Note: the PDK is modified. The flow below ran on IHP SG13G2 with a modified .lib file, in which the cells' delays, pin capacitances and power were randomly rescaled. The results are therefore not those of the original IHP SG13G2. The other PDK files (.lef, .gds, wire RC) are unchanged.

<file path="src/rtl/pipe_clock_ctrl_pkg.sv">
// Shared mode/state encodings for the pipeline clock-enable controller.
package pipe_clock_ctrl_pkg;

    typedef enum logic [1:0] {
        ModeHalt = 2'b00,
        ModeRun  = 2'b01,
        ModeStep = 2'b10,
        ModeFree = 2'b11
    } mode_e;

    typedef enum logic [1:0] {
        StHalt  = 2'b00,
        StRun   = 2'b01,
        StBreak = 2'b10,
        StFree  = 2'b11
    } state_e;

    localparam int unsigned TickCountWidth = 32;

    // States in which a debounced step press is allowed to issue a tick.
    function automatic logic steppable(state_e s);
        return (s == StHalt) || (s == StBreak);
    endfunction

endpackage

</file>
<file path="src/rtl/pipe_clock_ctrl_btn_debounce.sv">
// Step-button conditioner: 2-flop synchroniser, stability counter and
// rising-edge detect producing a one-cycle press pulse.
module pipe_clock_ctrl_btn_debounce #(
    parameter int unsigned DEBOUNCE_CYCLES = 16
) (
    input  logic clk,
    input  logic rst,
    input  logic btn,
    output logic press
);

    localparam int unsigned CntW = $clog2(DEBOUNCE_CYCLES + 1);
    localparam logic [CntW-1:0] CntLast = CntW'(DEBOUNCE_CYCLES - 1);

    logic            sync1_q;
    logic            sync2_q;
    logic            level_q;
    logic            press_q;
    logic [CntW-1:0] cnt_q;

    // cnt_q counts consecutive synchronised samples that disagree with level_q.
    always_ff @(posedge clk) begin
        if (rst) begin
            sync1_q <= 1'b0;
            sync2_q <= 1'b0;
            level_q <= 1'b0;
            press_q <= 1'b0;
            cnt_q   <= '0;
        end else begin
            sync1_q <= btn;
            sync2_q <= sync1_q;
            press_q <= 1'b0;
            if (sync2_q == level_q) begin
                cnt_q <= '0;
            end else if (cnt_q == CntLast) begin
                level_q <= sync2_q;
                press_q <= sync2_q;
                cnt_q   <= '0;
            end else begin
                cnt_q <= cnt_q + CntW'(1);
            end
        end
    end

    assign press = press_q;

endmodule

</file>
<file path="src/rtl/pipe_clock_ctrl.sv">
// Pipeline clock-enable / run controller: loadable divider, HALT/RUN/BREAK/FREE
// FSM, debounced single-step. Optional tick counter: PIPE_TICK_COUNTER_EN.
module pipe_clock_ctrl
    import pipe_clock_ctrl_pkg::*;
#(
    parameter int unsigned CNT_WIDTH       = 32,
    parameter int unsigned DEFAULT_DIV     = 10000000,
    parameter int unsigned DEBOUNCE_CYCLES = 16
) (
    input  logic                 I_CLOCK,
    input  logic                 I_RESET,
    input  logic                 I_LOCK,
    input  logic [1:0]           I_Mode,
    input  logic                 I_DivLoad,
    input  logic [CNT_WIDTH-1:0] I_DivValue,
    input  logic                 I_StepBtn,
    input  logic                 I_BreakHit,
    output logic                 O_Tick,
    output logic                 O_ClkSlow,
    output logic [1:0]           O_State,
    output logic                 O_Running,
    output logic [31:0]          O_TickCount
);

    mode_e                mode;
    state_e               state_q;
    state_e               state_d;
    logic [CNT_WIDTH-1:0] div_q;
    logic [CNT_WIDTH-1:0] div_eff;
    logic [CNT_WIDTH-1:0] cnt_q;
    logic [CNT_WIDTH-1:0] cnt_d;
    logic                 div_event;
    logic                 press;
    logic                 tick_q;
    logic                 tick_d;
    logic                 slow_q;
    logic                 running_q;

    pipe_clock_ctrl_btn_debounce #(
        .DEBOUNCE_CYCLES(DEBOUNCE_CYCLES)
    ) u_btn_debounce (
        .clk  (I_CLOCK),
        .rst  (I_RESET),
        .btn  (I_StepBtn),
        .press(press)
    );

    assign mode      = mode_e'(I_Mode);
    assign div_eff   = (div_q == '0) ? CNT_WIDTH'(1) : div_q;
    assign div_event = I_LOCK && !I_DivLoad && (cnt_q == div_eff - CNT_WIDTH'(1));

    always_comb begin
        state_d = state_q;
        if (I_LOCK) begin
            unique case (mode)
                ModeHalt, ModeStep: state_d = StHalt;
                ModeFree:           state_d = StFree;
                ModeRun: begin
                    // BREAK is only left by the mode moving away from RUN.
                    if (state_q == StBreak) begin
                        state_d = StBreak;
                    end else if (state_q == StRun && I_BreakHit) begin
                        state_d = StBreak;
                    end else begin
                        state_d = StRun;
                    end
                end
            endcase
        end
    end

    always_comb begin
        cnt_d = cnt_q + CNT_WIDTH'(1);
        if (I_DivLoad || !I_LOCK || div_event) begin
            cnt_d = '0;
        end
    end

    assign tick_d = I_LOCK && ((state_q == StFree) ||
                               (state_q == StRun && div_event) ||
                               (press && steppable(state_q)));

    always_ff @(posedge I_CLOCK) begin
        if (I_RESET) begin
            state_q   <= StHalt;
            div_q     <= CNT_WIDTH'(DEFAULT_DIV);
            cnt_q     <= '0;
            tick_q    <= 1'b0;
            slow_q    <= 1'b0;
            running_q <= 1'b0;
        end else begin
            state_q <= state_d;
            if (I_DivLoad) begin
                div_q <= I_DivValue;
            end
            cnt_q     <= cnt_d;
            tick_q    <= tick_d;
            slow_q    <= slow_q ^ tick_d;
            running_q <= (state_d == StRun) || (state_d == StFree);
        end
    end

    assign O_Tick    = tick_q;
    assign O_ClkSlow = slow_q;
    assign O_State   = state_q;
    assign O_Running = running_q;

`ifdef PIPE_TICK_COUNTER_EN
    logic [TickCountWidth-1:0] tick_count_q;

    always_ff @(posedge I_CLOCK) begin
        if (I_RESET) begin
            tick_count_q <= '0;
        end else if (tick_q) begin
            tick_count_q <= tick_count_q + TickCountWidth'(1);
        end
    end

    assign O_TickCount = tick_count_q;
`else
    assign O_TickCount = '0;
`endif

endmodule

</file>
<file path="config.mk">
export PLATFORM = ihp-sg13g2
export DESIGN_NAME = pipe_clock_ctrl
export DESIGN_NICKNAME = d
export VERILOG_FILES = /design/src/rtl/pipe_clock_ctrl_pkg.sv /design/src/rtl/pipe_clock_ctrl_btn_debounce.sv /design/src/rtl/pipe_clock_ctrl.sv
export SDC_FILE = /design/constraint.sdc
export NUM_CORES = 1
export LEC_CHECK = 0
export BUFFER_PORTS_ARGS = -buffer_cell sg13g2_buf_1
export CORE_UTILIZATION = 50
export CTS_CLUSTER_DIAMETER = 150
export CTS_CLUSTER_SIZE = 7
export DETAILED_ROUTE_END_ITERATION = 10
export GPL_TIMING_DRIVEN = 0
export LIB_FILES = /design/modified/sg13g2_stdcell_typ_1p20V_25C.lib
export PLACE_DENSITY_LB_ADDON = 0.25
export SLEW_MARGIN = 0
export SYNTH_ARGS = -nofsm -noshare
export SYNTH_HDL_FRONTEND = slang
export SYNTH_SLANG_ARGS = --single-unit
export TNS_END_PERCENT = 30
</file>
<file path="constraint.sdc">
create_clock -name I_CLOCK -period 3.8 [get_ports I_CLOCK]
set_clock_uncertainty 0.1 [all_clocks]
set_input_delay 0.76 -clock I_CLOCK [delete_from_list [all_inputs] [get_ports I_CLOCK]]
set_output_delay 0.76 -clock I_CLOCK [all_outputs]
set_load 0.1 [all_outputs]
</file>
<file path="ihp-sg13g2_excerpts/config.mk">
# Excerpt of ihp-sg13g2/config.mk
# The design's config.mk overrides what is set with ?=.
export DONT_USE_CELLS += \
sg13g2_lgcp_1 \
sg13g2_sighold \
sg13g2_slgcp_1 \
sg13g2_dfrbp_2
export MIN_ROUTING_LAYER    ?= Metal2
export MAX_ROUTING_LAYER    ?= Metal5
</file>
<file path="ihp-sg13g2_excerpts/tech.lef">
# Excerpt of ihp-sg13g2/lef/sg13g2_tech.lef
LAYER Metal1
  TYPE ROUTING ;
  DIRECTION HORIZONTAL ;
  PITCH 0.42 ;
  WIDTH 0.16 ;
END Metal1
LAYER Metal2
  TYPE ROUTING ;
  DIRECTION VERTICAL ;
  PITCH 0.48 ;
  WIDTH 0.20 ;
END Metal2
LAYER Metal3
  TYPE ROUTING ;
  DIRECTION HORIZONTAL ;
  PITCH 0.42 ;
  WIDTH 0.20 ;
END Metal3
LAYER Metal4
  TYPE ROUTING ;
  DIRECTION VERTICAL ;
  PITCH 0.48 ;
  WIDTH 0.20 ;
END Metal4
LAYER Metal5
  TYPE ROUTING ;
  DIRECTION HORIZONTAL ;
  PITCH 0.42 ;
  WIDTH 0.20 ;
END Metal5
# Excerpt of ihp-sg13g2/lef/sg13g2_stdcell.lef
SITE CoreSite
  CLASS CORE ;
  SIZE 0.48 BY 3.78 ;
END CoreSite
</file>
<file path="ihp-sg13g2_excerpts/setRC.tcl">
# Excerpt of ihp-sg13g2/setRC.tcl
# kohm/um and pF/um, for estimates until the routed wires are extracted.
set_layer_rc -layer Metal2 -resistance 2.53519E-03 -capacitance 1.69121E-04
set_layer_rc -layer Metal3 -resistance 1.54329E-03 -capacitance 1.82832E-04
set_layer_rc -layer Metal4 -resistance 6.31424E-04 -capacitance 1.66454E-04
set_layer_rc -layer Metal5 -resistance 6.84051E-04 -capacitance 8.57431E-05
set_wire_rc -signal -resistance 2.07259E-03 -capacitance 1.73072E-04
set_wire_rc -clock -resistance 2.48603E-03 -capacitance 1.44812E-04
</file>
<file path="ihp-sg13g2_excerpts/modified/cells.lib">
/* Modified .lib (not the original IHP SG13G2 values) */
/* An excerpt, not the whole library; the values are the modified ones that the flow read. Cells:
   for some kinds of gate, the type with the most instances after synthesis of run 1. It also covers
   part of the worst setup path after synthesis of run 1. Delay tables are given for some arcs of
   that path, cut to the rows and columns near its slews and loads. Of an arc's conditions, only
   those that set its delay on the path are kept. The other tables are samples, cut to their first
   index points. Everything else is left out. */
/* /design/modified/sg13g2_stdcell_typ_1p20V_25C.lib (modified) */
library (sg13g2_stdcell_typ_1p20V_25C) {
  delay_model : table_lookup;
  capacitive_load_unit (1,pf);
  leakage_power_unit : "1pW";
  time_unit : "1ns";
  voltage_unit : "1V";
  nom_voltage : 1.2;
  power_lut_template (POWER_7x7ds1) {
    variable_1 : input_transition_time;
    variable_2 : total_output_net_capacitance;
  }
  lu_table_template (TIMING_DELAY_7x7ds1) {
    variable_1 : input_net_transition;
    variable_2 : total_output_net_capacitance;
  }
  power_lut_template (passive_POWER_7x1ds1) {
    variable_1 : input_transition_time;
  }
  cell (sg13g2_a21oi_1) {
    area : 9.072;
    cell_leakage_power : 131.649;
    pin (Y) {
      direction : "output";
      function : "!((A1*A2)+B1)";
    }
    pin (A1) {
      direction : "input";
      capacitance : 0.0039181;
      rise_capacitance : 0.0038817;
      fall_capacitance : 0.0039545;
    }
    pin (A2) {
      direction : "input";
      capacitance : 0.00396434;
      rise_capacitance : 0.00402457;
      fall_capacitance : 0.00390411;
    }
    pin (B1) {
      direction : "input";
      capacitance : 0.00374178;
      rise_capacitance : 0.00383344;
      fall_capacitance : 0.00365013;
    }
  }
  cell (sg13g2_a21oi_2) {
    area : 14.5152;
    pin (Y) {
      direction : "output";
      function : "!((A1*A2)+B1)";
      timing () {
        related_pin : "A1";
        timing_sense : negative_unate;
        timing_type : combinational;
        cell_rise (TIMING_DELAY_7x7ds1) {
          index_1 ("0.0186, 0.0966, 0.174, 0.3294");
          index_2 ("0.001, 0.0468");
          values ( \
            "0.0371396, 0.155312", \
            "0.0585492, 0.183477", \
            "0.0698085, 0.207078", \
            "0.0828143, 0.248562" \
          );
        }
      }
    }
    pin (A1) {
      direction : "input";
      capacitance : 0.00755695;
      rise_capacitance : 0.00748554;
      fall_capacitance : 0.00762835;
    }
    pin (A2) {
      direction : "input";
      capacitance : 0.00790436;
      rise_capacitance : 0.00802277;
      fall_capacitance : 0.00778596;
    }
    pin (B1) {
      direction : "input";
      capacitance : 0.00733214;
      rise_capacitance : 0.00751615;
      fall_capacitance : 0.00714813;
    }
  }
  cell (sg13g2_and2_1) {
    area : 9.072;
    cell_leakage_power : 203.663;
    pin (X) {
      direction : "output";
      function : "(A*B)";
    }
    pin (A) {
      direction : "input";
      capacitance : 0.00322905;
      rise_capacitance : 0.00323135;
      fall_capacitance : 0.00322674;
    }
    pin (B) {
      direction : "input";
      capacitance : 0.00322087;
      rise_capacitance : 0.00328866;
      fall_capacitance : 0.00315308;
    }
  }
  cell (sg13g2_and4_2) {
    area : 16.3296;
    pin (X) {
      direction : "output";
      function : "(A*B*C*D)";
      timing () {
        related_pin : "A";
        timing_sense : positive_unate;
        timing_type : combinational;
        cell_rise (TIMING_DELAY_7x7ds1) {
          index_1 ("0.174, 0.3294");
          index_2 ("0.001, 0.0468");
          values ( \
            "0.26935, 0.403002", \
            "0.32844, 0.465894" \
          );
        }
      }
    }
    pin (A) {
      direction : "input";
      capacitance : 0.00301456;
      rise_capacitance : 0.00300349;
      fall_capacitance : 0.00302565;
    }
    pin (B) {
      direction : "input";
      capacitance : 0.00316558;
      rise_capacitance : 0.00321528;
      fall_capacitance : 0.00311588;
    }
    pin (C) {
      direction : "input";
      capacitance : 0.0031628;
      rise_capacitance : 0.00322426;
      fall_capacitance : 0.00310133;
    }
    pin (D) {
      direction : "input";
      capacitance : 0.00317132;
      rise_capacitance : 0.00324474;
      fall_capacitance : 0.0030979;
    }
  }
  cell (sg13g2_buf_1) {
    area : 7.2576;
    cell_leakage_power : 150.031;
    pin (X) {
      direction : "output";
      function : "A";
    }
    pin (A) {
      direction : "input";
      capacitance : 0.00224076;
      rise_capacitance : 0.0022698;
      fall_capacitance : 0.00221171;
    }
  }
  cell (sg13g2_buf_16) {
    area : 45.36;
    pin (X) {
      direction : "output";
      function : "A";
      timing () {
        related_pin : "A";
        timing_sense : positive_unate;
        timing_type : combinational;
        cell_fall (TIMING_DELAY_7x7ds1) {
          index_1 ("0.0186, 0.0966");
          index_2 ("0.001, 0.3744, 0.624");
          values ( \
            "0.0656478, 0.134742, 0.171924", \
            "0.104163, 0.174604, 0.211694" \
          );
        }
      }
    }
    pin (A) {
      direction : "input";
      capacitance : 0.0168794;
      rise_capacitance : 0.0171624;
      fall_capacitance : 0.0165964;
    }
  }
  cell (sg13g2_dfrbpq_1) {
    area : 48.9888;
    cell_leakage_power : 541.147;
    pin (Q) {
      direction : "output";
      function : "IQ";
      timing () {
        related_pin : "CLK";
        timing_sense : non_unate;
        timing_type : rising_edge;
        cell_fall (TIMING_DELAY_7x7ds1) {
          index_1 ("0.0186, 0.0966, 0.174");
          index_2 ("0.001, 0.0234");
          values ( \
            "0.120342, 0.163112", \
            "0.149677, 0.192545", \
            "0.169398, 0.212243" \
          );
        }
      }
    }
    pin (CLK) {
      direction : "input";
      capacitance : 0.00404373;
      rise_capacitance : 0.00433525;
      fall_capacitance : 0.00370363;
      internal_power () {
        rise_power (passive_POWER_7x1ds1) {
          index_1 ("0.0186, 0.0966");
          values ( \
            "0.013919, 0.0134322" \
          );
        }
      }
    }
    pin (D) {
      direction : "input";
      capacitance : 0.00207265;
      rise_capacitance : 0.00205791;
      fall_capacitance : 0.00208739;
    }
    pin (RESET_B) {
      direction : "input";
      capacitance : 0.00742652;
      rise_capacitance : 0.00744102;
      fall_capacitance : 0.00741443;
    }
    ff (IQ,IQN) {
      clear : "RESET_B'";
      clocked_on : "CLK";
      next_state : "D";
    }
  }
  cell (sg13g2_inv_1) {
    area : 5.4432;
    cell_leakage_power : 64.8933;
    pin (Y) {
      direction : "output";
      function : "!(A)";
      timing () {
        related_pin : "A";
        timing_sense : negative_unate;
        timing_type : combinational;
        cell_rise (TIMING_DELAY_7x7ds1) {
          index_1 ("0.0186, 0.0966");
          index_2 ("0.001, 0.0234, 0.039");
          values ( \
            "0.0230325, 0.0950845, 0.143513", \
            "0.0446134, 0.142664, 0.193023" \
          );
        }
      }
    }
    pin (A) {
      direction : "input";
      capacitance : 0.00369901;
      rise_capacitance : 0.00376577;
      fall_capacitance : 0.00363227;
    }
  }
  cell (sg13g2_mux2_1) {
    area : 18.144;
    cell_leakage_power : 359.655;
    pin (X) {
      direction : "output";
      function : "(!S*A0)+(S*A1)";
      timing () {
        related_pin : "S";
        timing_sense : negative_unate;
        timing_type : combinational;
        when : "(A0 * !A1)";
        cell_fall (TIMING_DELAY_7x7ds1) {
          index_1 ("0.0186, 0.0966");
          index_2 ("0.001, 0.0234, 0.039");
          values ( \
            "0.198208, 0.292698, 0.34436", \
            "0.245949, 0.340336, 0.392172" \
          );
        }
      }
    }
    pin (A0) {
      direction : "input";
      capacitance : 0.0040596;
      rise_capacitance : 0.00412159;
      fall_capacitance : 0.0039976;
    }
    pin (A1) {
      direction : "input";
      capacitance : 0.00421153;
      rise_capacitance : 0.00427327;
      fall_capacitance : 0.00414979;
    }
    pin (S) {
      direction : "input";
      capacitance : 0.00737345;
      rise_capacitance : 0.00744102;
      fall_capacitance : 0.00730588;
    }
  }
  cell (sg13g2_nand2_1) {
    area : 7.2576;
    cell_leakage_power : 74.746;
    pin (Y) {
      direction : "output";
      function : "!(A*B)";
    }
    pin (A) {
      direction : "input";
      capacitance : 0.00277049;
      rise_capacitance : 0.00281053;
      fall_capacitance : 0.00273045;
    }
    pin (B) {
      direction : "input";
      capacitance : 0.002859;
      rise_capacitance : 0.00297219;
      fall_capacitance : 0.00274579;
    }
  }
  cell (sg13g2_nand4_1) {
    area : 10.8864;
    pin (Y) {
      direction : "output";
      function : "!(A*B*C*D)";
      timing () {
        related_pin : "A";
        timing_sense : negative_unate;
        timing_type : combinational;
        cell_fall (TIMING_DELAY_7x7ds1) {
          index_1 ("0.0186, 0.0966");
          index_2 ("0.001, 0.0234, 0.039");
          values ( \
            "0.0434281, 0.17952, 0.272623", \
            "0.0632957, 0.204821, 0.298273" \
          );
        }
      }
    }
    pin (A) {
      direction : "input";
      capacitance : 0.00275619;
      rise_capacitance : 0.00278637;
      fall_capacitance : 0.002726;
    }
    pin (B) {
      direction : "input";
      capacitance : 0.00288993;
      rise_capacitance : 0.0029827;
      fall_capacitance : 0.00279714;
    }
    pin (C) {
      direction : "input";
      capacitance : 0.00290791;
      rise_capacitance : 0.00301288;
      fall_capacitance : 0.00280293;
    }
    pin (D) {
      direction : "input";
      capacitance : 0.00287937;
      rise_capacitance : 0.00299642;
      fall_capacitance : 0.00276232;
    }
  }
  cell (sg13g2_nor2_1) {
    area : 7.2576;
    cell_leakage_power : 99.5082;
    pin (Y) {
      direction : "output";
      function : "!(A+B)";
      internal_power () {
        related_pin : "B";
        rise_power (POWER_7x7ds1) {
          index_1 ("0.0186, 0.0966");
          index_2 ("0.001, 0.0234");
          values ( \
            "0.00150292, 0.00178403", \
            "0.00144679, 0.0016136" \
          );
        }
      }
    }
    pin (A) {
      direction : "input";
      capacitance : 0.00349678;
      rise_capacitance : 0.00346401;
      fall_capacitance : 0.00352956;
    }
    pin (B) {
      direction : "input";
      capacitance : 0.00335692;
      rise_capacitance : 0.00344169;
      fall_capacitance : 0.00327214;
    }
  }
  cell (sg13g2_nor4_2) {
    area : 21.7728;
    pin (Y) {
      direction : "output";
      function : "!(A+B+C+D)";
      timing () {
        related_pin : "A";
        timing_sense : negative_unate;
        timing_type : combinational;
        cell_rise (TIMING_DELAY_7x7ds1) {
          index_1 ("0.0186, 0.0966, 0.174");
          index_2 ("0.001, 0.0468");
          values ( \
            "0.127885, 0.444031", \
            "0.157159, 0.473938", \
            "0.176311, 0.496402" \
          );
        }
      }
    }
    pin (A) {
      direction : "input";
      capacitance : 0.00662271;
      rise_capacitance : 0.0065462;
      fall_capacitance : 0.00669921;
    }
    pin (B) {
      direction : "input";
      capacitance : 0.00657473;
      rise_capacitance : 0.00655478;
      fall_capacitance : 0.00659467;
    }
    pin (C) {
      direction : "input";
      capacitance : 0.00652287;
      rise_capacitance : 0.00655517;
      fall_capacitance : 0.00649057;
    }
    pin (D) {
      direction : "input";
      capacitance : 0.00636407;
      rise_capacitance : 0.00657648;
      fall_capacitance : 0.00615165;
    }
  }
  cell (sg13g2_o21ai_1) {
    area : 9.072;
    cell_leakage_power : 173.497;
    pin (Y) {
      direction : "output";
      function : "!((A1+A2)*B1)";
      timing () {
        related_pin : "A1";
        timing_sense : negative_unate;
        timing_type : combinational;
        cell_fall (TIMING_DELAY_7x7ds1) {
          index_1 ("0.0186, 0.0966");
          index_2 ("0.001, 0.0234");
          values ( \
            "0.0620992, 0.189455", \
            "0.0981043, 0.236584" \
          );
        }
      }
    }
    pin (A1) {
      direction : "input";
      capacitance : 0.00330412;
      rise_capacitance : 0.0033949;
      fall_capacitance : 0.00321334;
    }
    pin (A2) {
      direction : "input";
      capacitance : 0.00327379;
      rise_capacitance : 0.00345699;
      fall_capacitance : 0.00309059;
    }
    pin (B1) {
      direction : "input";
      capacitance : 0.00314544;
      rise_capacitance : 0.00323363;
      fall_capacitance : 0.00305725;
    }
  }
  cell (sg13g2_or2_1) {
    area : 9.072;
    cell_leakage_power : 94.2139;
    pin (X) {
      direction : "output";
      function : "(A+B)";
      timing () {
        related_pin : "A";
        timing_sense : positive_unate;
        timing_type : combinational;
        cell_rise (TIMING_DELAY_7x7ds1) {
          index_1 ("0.0186, 0.0966, 0.174");
          index_2 ("0.001, 0.0234, 0.039");
          values ( \
            "0.0636944, 0.138245, 0.187325", \
            "0.105689, 0.180832, 0.229971", \
            "0.132772, 0.208896, 0.257989" \
          );
        }
      }
    }
    pin (A) {
      direction : "input";
      capacitance : 0.00353031;
      rise_capacitance : 0.0035168;
      fall_capacitance : 0.00354381;
    }
    pin (B) {
      direction : "input";
      capacitance : 0.00328488;
      rise_capacitance : 0.00335901;
      fall_capacitance : 0.00321074;
    }
  }
  cell (sg13g2_tiehi) {
    area : 7.2576;
    cell_leakage_power : 77.2279;
    pin (L_HI) {
      direction : "output";
      function : "1";
    }
  }
  cell (sg13g2_xnor2_1) {
    area : 14.5152;
    cell_leakage_power : 200.61;
    pin (Y) {
      direction : "output";
      function : "!(A^B)";
      timing () {
        related_pin : "A";
        timing_sense : non_unate;
        timing_type : combinational;
        cell_rise (TIMING_DELAY_7x7ds1) {
          index_1 ("0.0186, 0.0966, 0.174");
          index_2 ("0.001, 0.0234");
          values ( \
            "0.0538521, 0.184551", \
            "0.0811184, 0.216397", \
            "0.0980567, 0.243903" \
          );
        }
      }
      internal_power () {
        related_pin : "B";
        rise_power (POWER_7x7ds1) {
          index_1 ("0.0186, 0.0966");
          index_2 ("0.001, 0.0234");
          values ( \
            "0.00906831, 0.00903062", \
            "0.00868392, 0.00886364" \
          );
        }
      }
    }
    pin (A) {
      direction : "input";
      capacitance : 0.00635262;
      rise_capacitance : 0.00639013;
      fall_capacitance : 0.00631512;
    }
    pin (B) {
      direction : "input";
      capacitance : 0.00574979;
      rise_capacitance : 0.00577386;
      fall_capacitance : 0.00572572;
    }
  }
}
</file>
(results with the modified .lib)
Use of the excerpt's cells after synthesis of run 1
{"cell": "dfrbpq_1", "n": 77, "area_um2": 3772.1}
{"cell": "nor2_1", "n": 62, "area_um2": 450.0}
{"cell": "buf_1", "n": 57, "area_um2": 413.7}
{"cell": "nand2_1", "n": 46, "area_um2": 333.8}
{"cell": "a21oi_1", "n": 38, "area_um2": 344.7}
{"cell": "xnor2_1", "n": 33, "area_um2": 479.0}
{"cell": "nand4_1", "n": 15, "area_um2": 163.3}
{"cell": "o21ai_1", "n": 15, "area_um2": 136.1}
{"cell": "mux2_1", "n": 11, "area_um2": 199.6}
{"cell": "inv_1", "n": 11, "area_um2": 59.9}
{"cell": "and2_1", "n": 10, "area_um2": 90.7}
{"cell": "or2_1", "n": 10, "area_um2": 90.7}
{"cell": "nor4_2", "n": 8, "area_um2": 174.2}
{"cell": "buf_16", "n": 2, "area_um2": 90.7}
{"cell": "and4_2", "n": 1, "area_um2": 16.3}
{"cell": "a21oi_2", "n": 1, "area_um2": 14.5}
{"cell": "tiehi", "n": 1, "area_um2": 7.3}
{"cell": "other types (23)", "n": 191, "area_um2": 2253.4}
{"cell": "all cells", "n": 589, "area_um2": 9090.1}

Worst setup path after synthesis of run 1, arc by arc
Ideal clock, no wire load.
{"block": "synth_path_start", "kind": "reg-to-reg", "launch_clk_at_ns": 0.0000}
{"cell": "dfrbpq_1", "pins": "CLK to Q", "edges": "rise to fall", "in_slew_ns": 0.0000, "load_cap_pF": 0.0166, "arc_delay_ns": 0.1431}
{"cell": "buf_16", "pins": "A to X", "edges": "fall to fall", "in_slew_ns": 0.0462, "load_cap_pF": 0.0263, "arc_delay_ns": 0.0840}
{"cell": "nor4_2", "pins": "A to Y", "edges": "fall to rise", "in_slew_ns": 0.0227, "load_cap_pF": 0.0184, "arc_delay_ns": 0.2493}
{"cell": "and4_2", "pins": "A to X", "edges": "rise to rise", "in_slew_ns": 0.2451, "load_cap_pF": 0.0122, "arc_delay_ns": 0.3295}
{"cell": "and3_1", "pins": "B to X", "edges": "rise to rise", "in_slew_ns": 0.0869, "load_cap_pF": 0.0086, "arc_delay_ns": 0.2020}
{"cell": "buf_8", "pins": "A to X", "edges": "rise to rise", "in_slew_ns": 0.0748, "load_cap_pF": 0.0317, "arc_delay_ns": 0.0990}
{"cell": "o21ai_1", "pins": "A1 to Y", "edges": "rise to fall", "in_slew_ns": 0.0329, "load_cap_pF": 0.0038, "arc_delay_ns": 0.0851}
{"cell": "a221oi_1", "pins": "A2 to Y", "edges": "fall to rise", "in_slew_ns": 0.0652, "load_cap_pF": 0.0032, "arc_delay_ns": 0.1362}
{"cell": "and4_1", "pins": "C to X", "edges": "rise to rise", "in_slew_ns": 0.0961, "load_cap_pF": 0.0028, "arc_delay_ns": 0.2267}
{"cell": "nand4_1", "pins": "A to Y", "edges": "rise to fall", "in_slew_ns": 0.0519, "load_cap_pF": 0.0129, "arc_delay_ns": 0.1253}
{"cell": "a21oi_2", "pins": "A1 to Y", "edges": "fall to rise", "in_slew_ns": 0.1364, "load_cap_pF": 0.0101, "arc_delay_ns": 0.0904}
{"cell": "mux2_1", "pins": "S to X", "edges": "rise to fall", "in_slew_ns": 0.0742, "load_cap_pF": 0.0021, "arc_delay_ns": 0.2368}
{"block": "synth_path_end", "arrival_ns": 2.0075, "required_time_ns": 3.6000, "setup_slack_ns": 1.5926}

(results with the modified .lib)
==> results by group, run 1 <==
Outcome
  – Result of the run: finished with violations
  – Violated checks: max-fanout violations

Global route
  – Number of global-route vias before repair: 4342
  – Metal3 Resource Use GR: 12.5%
  – Metal2 Usage GRT: 22.8%
  – Largest net degree at the start of global routing: 17
  – Overflow after GRT: 0
  – Initial antenna violation count: 0
  – First-pass GRT wire length: 28100 um
  – GR Metal4 Demand/Resource: 0%
  – Gr usage total: 8.53%
  – Busiest grt layer: Metal2

Critical path
  – Critical Path Max Stage Delay: 0.39 ns
  – Startpoint types: flop
  – Buffers & Inverters on Critical Path: 6
  – Crit path capture type: flop
  – Cells along the critical path: buf_16, nor4_2, and4_2, and3_1, buf_8, buf_16, buf_1, o21ai_1, and4_1, nor4_2, nand4_1, nand2_2, buf_8, buf_1, nor2_1
  – Worst path required time: 3.94 ns
  – Slowest stage cell, crit path: and4_2
  – WP data arrival: 3.15 ns
  – Critical setup path kind: flop to flop
  – R2r setup slk: 0.79 ns
  – CP Max Fanout: 8
  – CP delay by family, top: simple AND/OR/NAND/NOR gates

Floorplanning
  – FP Rows: 35
  – Die H: 170 um
  – Ports: 77
  – Full die area: 0.0288 sq mm
  – Die width: 170 um
  – Tap cells: 0
  – CORE AREA: 0.0178 sq mm
  – Starting Density: 51.1%

Power and ir drop
  – Leak Pwr: 0.631 uW
  – Worst VDD drop: 2.49 mV
  – Power Dens Cells: 217 mW/mm^2

Clocking
  – # Post-CTS Setup Buffers: 0
  – Cts bufs inserted: 17
  – Clk sink count: 77
  – Clock root cell: buf_4
  – Cts hold-fix bufs: 0
  – H-tree lvl count: 4
  – CTS tree: done
  – Clock Latency Late Sink: 0.35 ns
  – CTS clk-pin slew, worst paths: 0.04 ns
  – Post-CTS Resized: 0
  – Maximum root-to-sink buffer count: 2

Logic synthesis
  – Netlist cell types: 40
  – Ys Warns: 1
  – Number of synthesized register bits: 77
  – Mapped Area: 0.00909 sq mm
  – Cells after synthesis: 589
  – Seq/Total Area, Yosys: 41.5%
  – Main synth FF type: dfrbpq_1
  – Largest area contributor in the netlist: dfrbpq_1
  – Synth top cells by count: dfrbpq_1 (77), nor2_1 (62), buf_1 (57)
  – Top cells by area, synth: dfrbpq_1 (41%), xnor2_1 (5.3%), nor2_1 (5.0%), buf_1 (4.6%), xor2_1 (4.3%)
  – Mean Syn Cell Area: 15.4 sq um
  – Dominant cell by count in the synthesized netlist: dfrbpq_1
  – Area fraction of the dominant cell type after synthesis: 41.5%

STA
  – Fmax achieved: 332 MHz
  – Hold Violations, Final: 0
  – RSZ-0062 raised after global routing: no
  – Final Max Tran Viols: 0
  – Fin crit period: 3.01 ns
  – Final setup vio count: 0
  – Period utilization: 79.2%
  – Sum of negative setup slack: 0 ns
  – Worst slew margin: 82.2%
  – Measured slew at the worst slew-check pin: 0.446 ns
  – Worst setup margin: 0.789 ns
  – Max-fanout violation count: 1

Place
  – HPWL Detailed: 14500 um
  – Area after DPL: 0.0103 sq mm
  – Placement Setup Slack: 0.793 ns
  – IO Port Bufs: 42
  – RePlAce Congestion: 0.521

Route
  – Routed wire length: 17700 um
  – Post-route ant nets: 0
  – Wire per inst: 22.8 um
  – Detailed-router iteration count before antenna repair: 4
  – Vias/cell: 5.44
  – Initial DRC count: 200
  – Routed via count: 4223
  – DRC viols: 0

Finish
  – Proportion of layout cells with a drive suffix above 1: 7.35%
  – Finished layout cell area: 0.0107 sq mm
  – Layout area overhead: 18.1%
  – Antenna diodes: 0
  – Post-Route Utilization: 60.4%
  – Fillers: 953
  – Final nets: 815

Run
  – MaxCap Viol Count: 0

Worst hold path
  – Worst hold path type: flop to flop
-- logic make-up after synthesis --
family / synth area share (%)
compound gates: 7.50
xor+xnor: 9.58
buf+inv: 9.68
flops: 41.5
mux: 2.42
other cells: 0.160
simple gates: 29.2
-- power by group --
| part | switching, uW | internal [uW] |
|---|---|---|
| sequential | 13.7 | 1400 |
| combinational | 159 | 75.1 |
| clock | 254 | 429 |
-- path summary, 6_finish.rpt --
path | from | end | cells past startpoint
setup / recovery | div_q[9] | cnt_q[16] | 15
hold / removal | u_btn_debounce.sync1_q | u_btn_debounce.sync2_q | 1
setup reg to reg | div_q[9] | cnt_q[16] | 15
hold reg to reg | u_btn_debounce.sync1_q | u_btn_debounce.sync2_q | 1
-- final cells by class --
type | instances | area (sq um) | share of cell area (%)
multi-input combinational | 422 | 4420 | 41.2
clock buffer | 20 | 435 | 4.06
inverter | 11 | 59.9 | 0.558
timing repair buffer | 60 | 435 | 4.06
tie | 109 | 791 | 7.37
sequential | 77 | 3770 | 35.1
buffer | 77 | 820 | 7.64
-- metal layers --
layer / routed length (um) / vias to the layer above
Metal5: 36 / -
Metal1: - / 2271
Metal2: 9820 / 1832
Metal4: 737 / 5
Metal3: 7090 / 115
-- per-stage QoR --
step	total power (uW)	cells	hold slack (ns)
after floorplan	1610	696	0.116
after global placement	1650	738	0.119
after detailed placement	1660	756	0.122
after CTS	2340	776	0.130
after global routing	2400	776	0.144
final	2330	776	0.128
-- registers in the layout, summed over array words and instances, names as in the netlist --
| name | cells |
|---|---|
| u_btn_debounce.press | 1 |
| div_q | 32 |
| cnt_q | 32 |
| O_ClkSlow | 1 |
| u_btn_debounce.sync2_q | 1 |
| u_btn_debounce.cnt_q | 5 |
| O_State | 2 |
| u_btn_debounce.sync1_q | 1 |
| u_btn_debounce.level_q | 1 |
| O_Tick | 1 |
-- layout by cell type (no fill, tap or decap), types with 2 or more instances in the layout --
cell type	instances
xnor2_1	33
nand2_1	46
o21ai_1	15
a21oi_1	38
xor2_1	27
nand3_1	21
a221oi_1	7
buf_1	117
and4_1	6
tielo	32
nand3b_1	3
nand4_1	15
nand2b_1	39
nor4_1	8
and3_1	9
buf_2	5
or2_1	10
buf_4	8
dfrbpq_1	77
nor2_1	62
a21o_1	5
or3_2	2
buf_8	25
buf_16	2
inv_1	11
or4_2	2
and2_1	10
a22oi_1	2
mux2_1	11
nor3_1	14
tiehi	77
nor4_2	8
or3_1	6
nor2b_1	17
Note: power is estimated with default switching activity, not from simulation.
==> inputs of run 2 (changes only) <==
--- a/config.mk
+++ b/config.mk
@@ -5,6 +5,7 @@
 export SDC_FILE = /design/constraint.sdc
 export NUM_CORES = 1
 export LEC_CHECK = 0
+export ABC_AREA = 1
 export BUFFER_PORTS_ARGS = -buffer_cell sg13g2_buf_1
 export CORE_UTILIZATION = 50
 export CTS_CLUSTER_DIAMETER = 150
==> constraint.sdc (replaced) <==
create_clock -name I_CLOCK -period 2.7 [get_ports I_CLOCK]
set_clock_uncertainty 0.1 [all_clocks]
set_input_delay 0.54 -clock I_CLOCK [delete_from_list [all_inputs] [get_ports I_CLOCK]]
set_output_delay 0.54 -clock I_CLOCK [all_outputs]
set_load 0.1 [all_outputs]
(results with the modified .lib)
==> run 2 against run 1 <==
The run still ends with max-fanout violations unresolved; first-iteration DRC count increased by 25%; die area increased by 5.3%; critical path depth increased by 10; power increased by 69%; global-route usage increased by 0.26 points; sequential cell count unchanged; utilization increased by 2.0 points; cell area increased by 9.8%; sequential power increased by 42%; final cell count increased by 27%; register-to-register slack got worse by 0.56 ns; via count increased by 17%; largest cell class unchanged; highest routed layer is now Metal4.
==> results by group, run 2 <==
Power and ir drop
  – Leak Pwr: 0.618 uW (-2.1%)
  – Power Dens Cells: 334 mW/mm^2 (+54%)
  – Worst VDD drop: 8.67 mV (+250%)
  – Total chip power: 3940 uW (+69%)

Logic synthesis
  – Synth top cells by count: nand2_1 (175), inv_1 (147), nand3_1 (109)
  – Compound-Gate Fraction of Synth Area: 6.42% (-1.1 points)
  – Largest area contributor in the netlist: dfrbpq_1
  – Mean Syn Cell Area: 12.3 sq um (-20%)
  – Top cells by area, synth: dfrbpq_1 (39%), nand2_1 (13%), nand3_1 (10%), inv_1 (8.3%), xnor2_1 (4.6%)
  – Area fraction of the dominant cell type after synthesis: 38.9% (-2.6 points)
  – Ys Warns: 1 (unchanged)
  – Dominant cell by count in the synthesized netlist: nand2_1
  – Simple-Gate Fraction of Synth Area: 34.5% (+5.4 points)
  – Number of synthesized register bits: 77 (unchanged)
  – Seq/Total Area, Yosys: 38.9% (-2.6 points)
  – XOR/XNOR share of the synthesized area: 4.94% (-4.6 points)
  – Mapped Area: 0.00970 sq mm (+6.7%)
  – Main synth FF type: dfrbpq_1
  – Largest family of logic cells by synthesized area: simple AND/OR/NAND/NOR gates
  – Mux cell area share after synthesis: 0% (-2.4 points)
  – Netlist cell types: 29 (-28%)
  – Cells after synthesis: 787 (+34%)

Floorplanning
  – Starting Density: 51.4% (+0.24 points)
  – Tap cells: 0 (unchanged)
  – Die H: 174 um (+2.6%)
  – Ports: 77 (unchanged)
  – Full die area: 0.0304 sq mm (+5.3%)
  – Die width: 174 um (+2.6%)
  – CORE AREA: 0.0189 sq mm (+6.2%)
  – FP Rows: 36 (+2.9%)

Finish
  – Fillers: 1070 (+12%)
  – Most frequent cells in the layout: nand2_1 (175), inv_1 (147), buf_1 (123)
  – Finished layout cell area: 0.0118 sq mm (+9.8%)
  – Antenna diodes: 0 (unchanged)
  – Storage element area: 0.00377 sq mm (unchanged)
  – Final nets: 1023 (+26%)
  – Commonest non-fill, non-tap cell in the layout: nand2_1
  – Proportion of layout cells with a drive suffix above 1: 7.11% (-0.23 points)
  – Area of the multi-input gates: 0.00445 sq mm (+0.66%)
  – Layout area overhead: 21.6%
  – Largest regs: cnt_q: 32 flops, div_q: 32 flops, u_btn_debounce.cnt_q: 5 flops

Worst hold path
  – WHS Path Cells: 2 (+1)
  – Hold Path End: u_btn_debounce.sync2_q
  – Worst hold start: u_btn_debounce.sync1_q
  – Worst hold path type: flop to flop

Place
  – Area after DPL: 0.0109 sq mm (+6.0%)
  – RePlAce Congestion: 0.510 (-2.1%)
  – HPWL Detailed: 15300 um (+5.8%)
  – IO Port Bufs: 43 (+2.4%)

Route
  – Wire per inst: 19.3 um (-15%)
  – DRC viols: 0 (unchanged)
  – Vias/cell: 5.01 (-7.9%)
  – Detailed-router iteration count before antenna repair: 4 (unchanged)
  – Post-route ant nets: 0 (unchanged)
  – Initial DRC count: 249 (+25%)
  – Routed via count: 4931 (+17%)
  – Routed wire length: 19000 um (+7.3%)

STA
  – Sum of negative setup slack: 0 ns (unchanged)
  – Fmax achieved: 405 MHz (+22%)
  – Measured slew at the worst slew-check pin: 0.442 ns (-0.00404 ns)
  – Worst slew margin: 82.4% (+0.16 points)
  – Fin crit period: 2.47 ns (-0.539 ns)
  – Final Max Tran Viols: 0 (unchanged)
  – Hold Violations, Final: 0 (unchanged)
  – Max-fanout violation count: 1 (unchanged)
  – Period utilization: 91.5% (+12 points)
  – Final setup vio count: 0 (unchanged)

Critical path
  – Worst path required time: 2.82 ns (-1.12 ns)
  – Crit path capture type: flop
  – Critical setup path kind: flop to flop
  – R2r setup slk: 0.23 ns (-0.56 ns)
  – R2R Path Start: div_q[9]
  – WP data arrival: 2.59 ns (-0.56 ns)
  – Startpoint types: flop
  – CP Max Fanout: 8 (unchanged)
  – R2R depth: 25 (+10)
  – Reg2reg end: cnt_q[17]

Global route
  – Overflow after GRT: 0 (unchanged)
  – Number of global-route vias before repair: 5032 (+16%)
  – Initial antenna violation count: 0 (unchanged)
  – First-pass GRT wire length: 31000 um (+10%)
  – Gr usage total: 8.79% (+0.26 points)
  – Largest net degree at the start of global routing: 17 (unchanged)

Outcome
  – Violated checks: max-fanout violations
  – Result of the run: finished with violations

Clocking
  – CTS tree: done
  – CTS clk-pin slew, worst paths: 0.03 ns (about the same)
  – Maximum root-to-sink buffer count: 2 (unchanged)
  – Clk sink count: 77 (unchanged)
  – Cts hold-fix bufs: 0 (unchanged)
  – Clock root cell: buf_8
  – H-tree lvl count: 4 (unchanged)
  – Clock Latency Late Sink: 0.31 ns (-0.04 ns)
  – Cts bufs inserted: 17 (unchanged)

Run
  – MaxCap Viol Count: 0 (unchanged)
[run 2: stage by stage]
stage          hold WS, ns  cells  util [%]  worst slack, ns
2_1_floorplan       0.0968    894         -            0.675
3_3_place_gp         0.103    937      57.1            0.263
3_5_place_dp         0.106    955      57.8          0.00851
4_1_cts              0.112    976      62.1            0.113
5_1_grt              0.117    984      62.4          -0.0259
6_report             0.109    984      62.4            0.228
[run 2: final cells by class]
cell class,instances,area share [%]
Timing Repair Buffer,70,4.39
Clock buffer,20,6.73
Inverter,165,7.96
Sequential cell,77,32.0
Buffer,62,4.43
Tie cell,109,6.71
Multi-Input combinational cell,481,37.8
[run 2: worst max-delay path, cell delays in order, from the launching register on]
cell and delay [ns]:
dfrbpq_1 0.17, inv_2 0.07, nand2b_2 0.03, nor2_2 0.07
nand2_1 0.05, nor2_1 0.05, nand2_2 0.05, nand4_1 0.07
buf_4 0.12, inv_4 0.03, nand4_1 0.07, buf_4 0.12
nor2b_2 0.14, nand4_1 0.10, buf_1 0.13, nand3_1 0.06
nand3b_1 0.10, nor2_1 0.09, nand3b_1 0.09, nor2_1 0.13
nand4_1 0.10, buf_4 0.12, buf_8 0.09, buf_1 0.14
nand3_1 0.05, inv_1 0.03
[run 2: worst max path at each step]
| stage | depth (start not counted) | startpoint | to |
|---|---|---|---|
| after floorplan | 20 | cnt_q[0] | cnt_q[28] |
| after global routing | 20 | cnt_q[0] | cnt_q[27] |
| after detailed placement | 23 | div_q[9] | cnt_q[8] |
| after global placement | 22 | div_q[9] | cnt_q[8] |
| after CTS | 23 | div_q[9] | cnt_q[8] |
| final | 25 | div_q[9] | cnt_q[17] |
[run 2: where the power goes]
group	internal (uW)	switching, uW	total (uW)
sequential	1980	17.8	2000
combinational	97.5	244	342
clock	1150	446	1600
[run 2: cell families (layout without fill, tap and decap cells)]
logic type,after synthesis,in the layout
AND/OR/NAND/NOR,390,390
buffers and inverters,227,317
XOR/XNOR,33,33
other,2,109
AO/OA/AOI/OAI,58,58
flip-flops,77,77
[run 2: timing repair]
action                     in CTS  in global routing
resized for setup               0                  4
pin swaps                       1                  3
setup buffers                   1                  8
gates cloned                    0                  0
setup endpoints to repair       8                 25
[run 2: per-layer routing]
layer	GRT usage [%]	wire [um]	up-vias
Metal5	0	0	-
Metal4	0	623	0
Metal3	13.6	8170	115
Metal2	22.6	10200	2057
Metal1	-	-	2759
==> inputs of run 3 (changes only) <==
--- a/config.mk
+++ b/config.mk
@@ -17,5 +17,6 @@
 export SLEW_MARGIN = 0
 export SYNTH_ARGS = -nofsm -noshare
 export SYNTH_HDL_FRONTEND = slang
+export SYNTH_HIERARCHICAL = 1
 export SYNTH_SLANG_ARGS = --single-unit
 export TNS_END_PERCENT = 30
(results with the modified .lib)
==> run 3 against run 2 <==
The run still ends with max-fanout violations unresolved; cell area decreased by 0.51%; first-iteration DRC count decreased by 5.6%; combinational power about the same; clock power about the same; worst setup slack improved by 0.040 ns; critical path depth decreased by 1; utilization decreased by 0.32 points; wire length decreased by 5.7%; critical path type unchanged.
==> results by group, run 3 <==
Route
  – Vias/cell: 4.93 (-1.7%)
  – Detailed-router iteration count before antenna repair: 6 (+2)
  – Post-route ant nets: 0 (unchanged)
  – Routed wire length: 17900 um (-5.7%)
  – Initial DRC count: 235 (-5.6%)
  – Routed via count: 4928 (-0.061%)
  – Wire per inst: 17.9 um (-7.2%)
  – DRC viols: 0 (unchanged)

Logic synthesis
  – Main synth FF type: dfrbpq_1
  – Number of synthesized register bits: 77 (unchanged)
  – Ys Warns: 4 (+3)
  – Mux cell area share after synthesis: 0% (unchanged)
  – Seq/Total Area, Yosys: 38.9% (about the same)
  – XOR/XNOR share of the synthesized area: 3.59% (-1.3 points)
  – Dominant cell by count in the synthesized netlist: nand2_1
  – Largest area contributor in the netlist: dfrbpq_1
  – Cells after synthesis: 811 (+3.0%)
  – Area fraction of the dominant cell type after synthesis: 38.9% (about the same)
  – Top cells by area, synth: dfrbpq_1 (39%), nand2_1 (15%), inv_1 (9.5%), nand3_1 (8.6%), nand4_1 (5.3%)
  – Mean Syn Cell Area: 12.0 sq um (-2.9%)
  – Largest family of logic cells by synthesized area: simple AND/OR/NAND/NOR gates
  – Netlist cell types: 28 (-3.4%)
  – Synth top cells by count: nand2_1 (205), inv_1 (170), nand3_1 (92)
  – Simple-Gate Fraction of Synth Area: 36.3% (+1.7 points)
  – Mapped Area: 0.00970 sq mm (about the same)
  – Compound-Gate Fraction of Synth Area: 6.53% (+0.11 points)

Finish
  – Commonest non-fill, non-tap cell in the layout: nand2_1
  – Layout area overhead: 20.8%
  – Final nets: 1039 (+1.6%)
  – Finished layout cell area: 0.0117 sq mm (-0.51%)
  – Most frequent cells in the layout: nand2_1 (205), inv_1 (170), buf_1 (111)
  – Proportion of layout cells with a drive suffix above 1: 5.10% (-2.0 points)
  – Antenna diodes: 0 (unchanged)
  – Post-Route Utilization: 62.1% (-0.32 points)
  – Largest regs: cnt_q: 32 flops, div_q: 32 flops, u_btn_debounce/cnt_q: 5 flops

Critical path
  – CP dominant cell by count: nor2_1
  – Crit path capture type: flop
  – Slowest stage cell, crit path: nor2_1
  – WP data arrival: 2.55 ns (-0.04 ns)
  – CP Max Fanout: 8 (unchanged)
  – Critical setup path kind: flop to flop
  – Cells along the critical path: inv_1, nand2b_1, nor2_1, nand2_1, nor2_1, nand2_2, nand4_1, buf_4, inv_2, nand2_1, nand2_1, nand3_1, nand4_1, nor2_1, nand3_1, nor3_1, nand3b_1, nor2_1, nand4_1, buf_4, buf_4, buf_1, nand3_1, inv_1
  – Critical Path Max Stage Delay: 0.20 ns (+0.03 ns)
  – Startpoint types: flop
  – Worst path required time: 2.82 ns (about the same)

Global route
  – Overflow after GRT: 0 (unchanged)
  – Initial antenna violation count: 0 (unchanged)
  – First-pass GRT wire length: 29500 um (-4.6%)
  – Number of global-route vias before repair: 5136 (+2.1%)
  – Largest net degree at the start of global routing: 17 (unchanged)
  – Gr usage total: 8.41% (-0.39 points)

Power and ir drop
  – Leak Pwr: 0.632 uW (+2.3%)
  – Internal power: 3230 uW (about the same)
  – Psw: 691 uW (-2.3%)
  – Sw frac: 17.6% (-0.34 points)
  – Sequential Power Share: 51.0% (+0.2 points)
  – Worst VDD drop: 6.59 mV (-24%)
  – Power Dens Cells: 334 mW/mm^2 (about the same)
  – Power share of the combinational group: 8.8% (about the same)
  – Clock Power Share: 40.2% (-0.3 points)

Place
  – HPWL Detailed: 14900 um (-3.0%)
  – RePlAce Congestion: 0.558 (+9.4%)
  – Area after DPL: 0.0109 sq mm (unchanged)
  – IO Port Bufs: 43 (unchanged)

STA
  – Fin crit period: 2.43 ns (-0.0398 ns)
  – Final setup vio count: 0 (unchanged)
  – Hold Violations, Final: 0 (unchanged)
  – Worst slew margin: 82.2% (-0.15 points)
  – Final Max Tran Viols: 0 (unchanged)
  – RSZ-0062 raised after global routing: no
  – Fmax achieved: 411 MHz (+1.6%)
  – Period utilization: 90.1% (-1.5 points)
  – Measured slew at the worst slew-check pin: 0.445 ns (+0.00366 ns)
  – Max-fanout violation count: 1 (unchanged)
  – Sum of negative setup slack: 0 ns (unchanged)

Clocking
  – CTS clk-pin slew, worst paths: 0.03 ns (about the same)
  – CTS tree: done
  – Maximum root-to-sink buffer count: 2 (unchanged)
  – H-tree lvl count: 4 (unchanged)
  – Clk sink count: 77 (unchanged)
  – Clock Latency Late Sink: 0.31 ns (about the same)
  – Cts hold-fix bufs: 0 (unchanged)
  – Clock root cell: buf_8
  – Cts bufs inserted: 17 (unchanged)

Floorplanning
  – CORE AREA: 0.0189 sq mm (unchanged)
  – Tap cells: 0 (unchanged)
  – Starting Density: 51.4% (about the same)
  – Ports: 77 (unchanged)
  – FP Rows: 36 (unchanged)
  – Die width: 174 um (about the same)
  – Full die area: 0.0304 sq mm (about the same)
  – Die H: 174 um (about the same)

Outcome
  – Violated checks: max-fanout violations
  – Result of the run: finished with violations

Run
  – MaxCap Viol Count: 0 (unchanged)

Worst hold path
  – Worst hold path type: flop to flop
-- run 3: area by class of cell --
class	instances	area, sq um
buffer	54	430
clock buffer	20	793
fill	1039	7150
inverter	176	980
multi-input combinational	501	4500
sequential	77	3770
tie	109	791
timing repair buffer	63	457
-- run 3: cell families (layout without fill, tap and decap cells) --
family	Yosys count	in the layout
compound gates	59	59
xor+xnor	24	24
buf+inv	230	313
flops	77	77
other cells	3	109
simple gates	418	418
-- run 3: what timing repair did --
action,4_1_cts,5_1_grt
endpoints found under the setup margin,0,19
setup buffers,0,2
resized for setup,0,1
-- run 3: critical path: cells and delay by family, from the launching register on --
kind	cells	cell delay (ns)
flip-flops	1	0.15
AND/OR/NAND/NOR	17	1.47
buffers and inverters	7	0.64
-- run 3: layer usage --
| metal | track usage (%) | part of all wire [%] | routed length, um | vias to the layer above |
|---|---|---|---|---|
| Metal1 | - | - | - | 2828 |
| Metal2 | 20.4 | 51 | 9190 | 2030 |
| Metal3 | 13.9 | 45 | 8140 | 70 |
| Metal4 | 0.0746 | 3.1 | 556 | 0 |
| Metal5 | 0 | 0 | 0 | - |
-- run 3: path summary, 6_finish.rpt --
| kind | from | end | slack [ns] | cells past startpoint |
|---|---|---|---|---|
| max | div_q[13] | cnt_q[30] | 0.27 | 24 |
| min | u_btn_debounce/sync1_q | u_btn_debounce/sync2_q | 0.11 | 2 |
| max reg2reg | div_q[13] | cnt_q[30] | 0.27 | 24 |
| min reg2reg | u_btn_debounce/sync1_q | u_btn_debounce/sync2_q | 0.11 | 2 |
-- run 3: metrics by stage --
step	cells	hold WS, ns	power (uW)	setup WS (ns)
after floorplan	917	0.0955	2290	0.745
after global placement	960	0.108	2350	0.417
after detailed placement	978	0.107	2360	0.236
after CTS	998	0.114	3940	0.220
after global routing	1000	0.131	4030	0.0171
final	1000	0.110	3920	0.268
-- run 3: power by group through the flow --
stage	combinational, uW	clock, uW	sequential, uW
after floorplan	269	0	2020
after global placement	327	0	2020
after CTS	338	1600	2000
after global routing	381	1650	2000
final	344	1580	2000
after detailed placement	337	0	2020
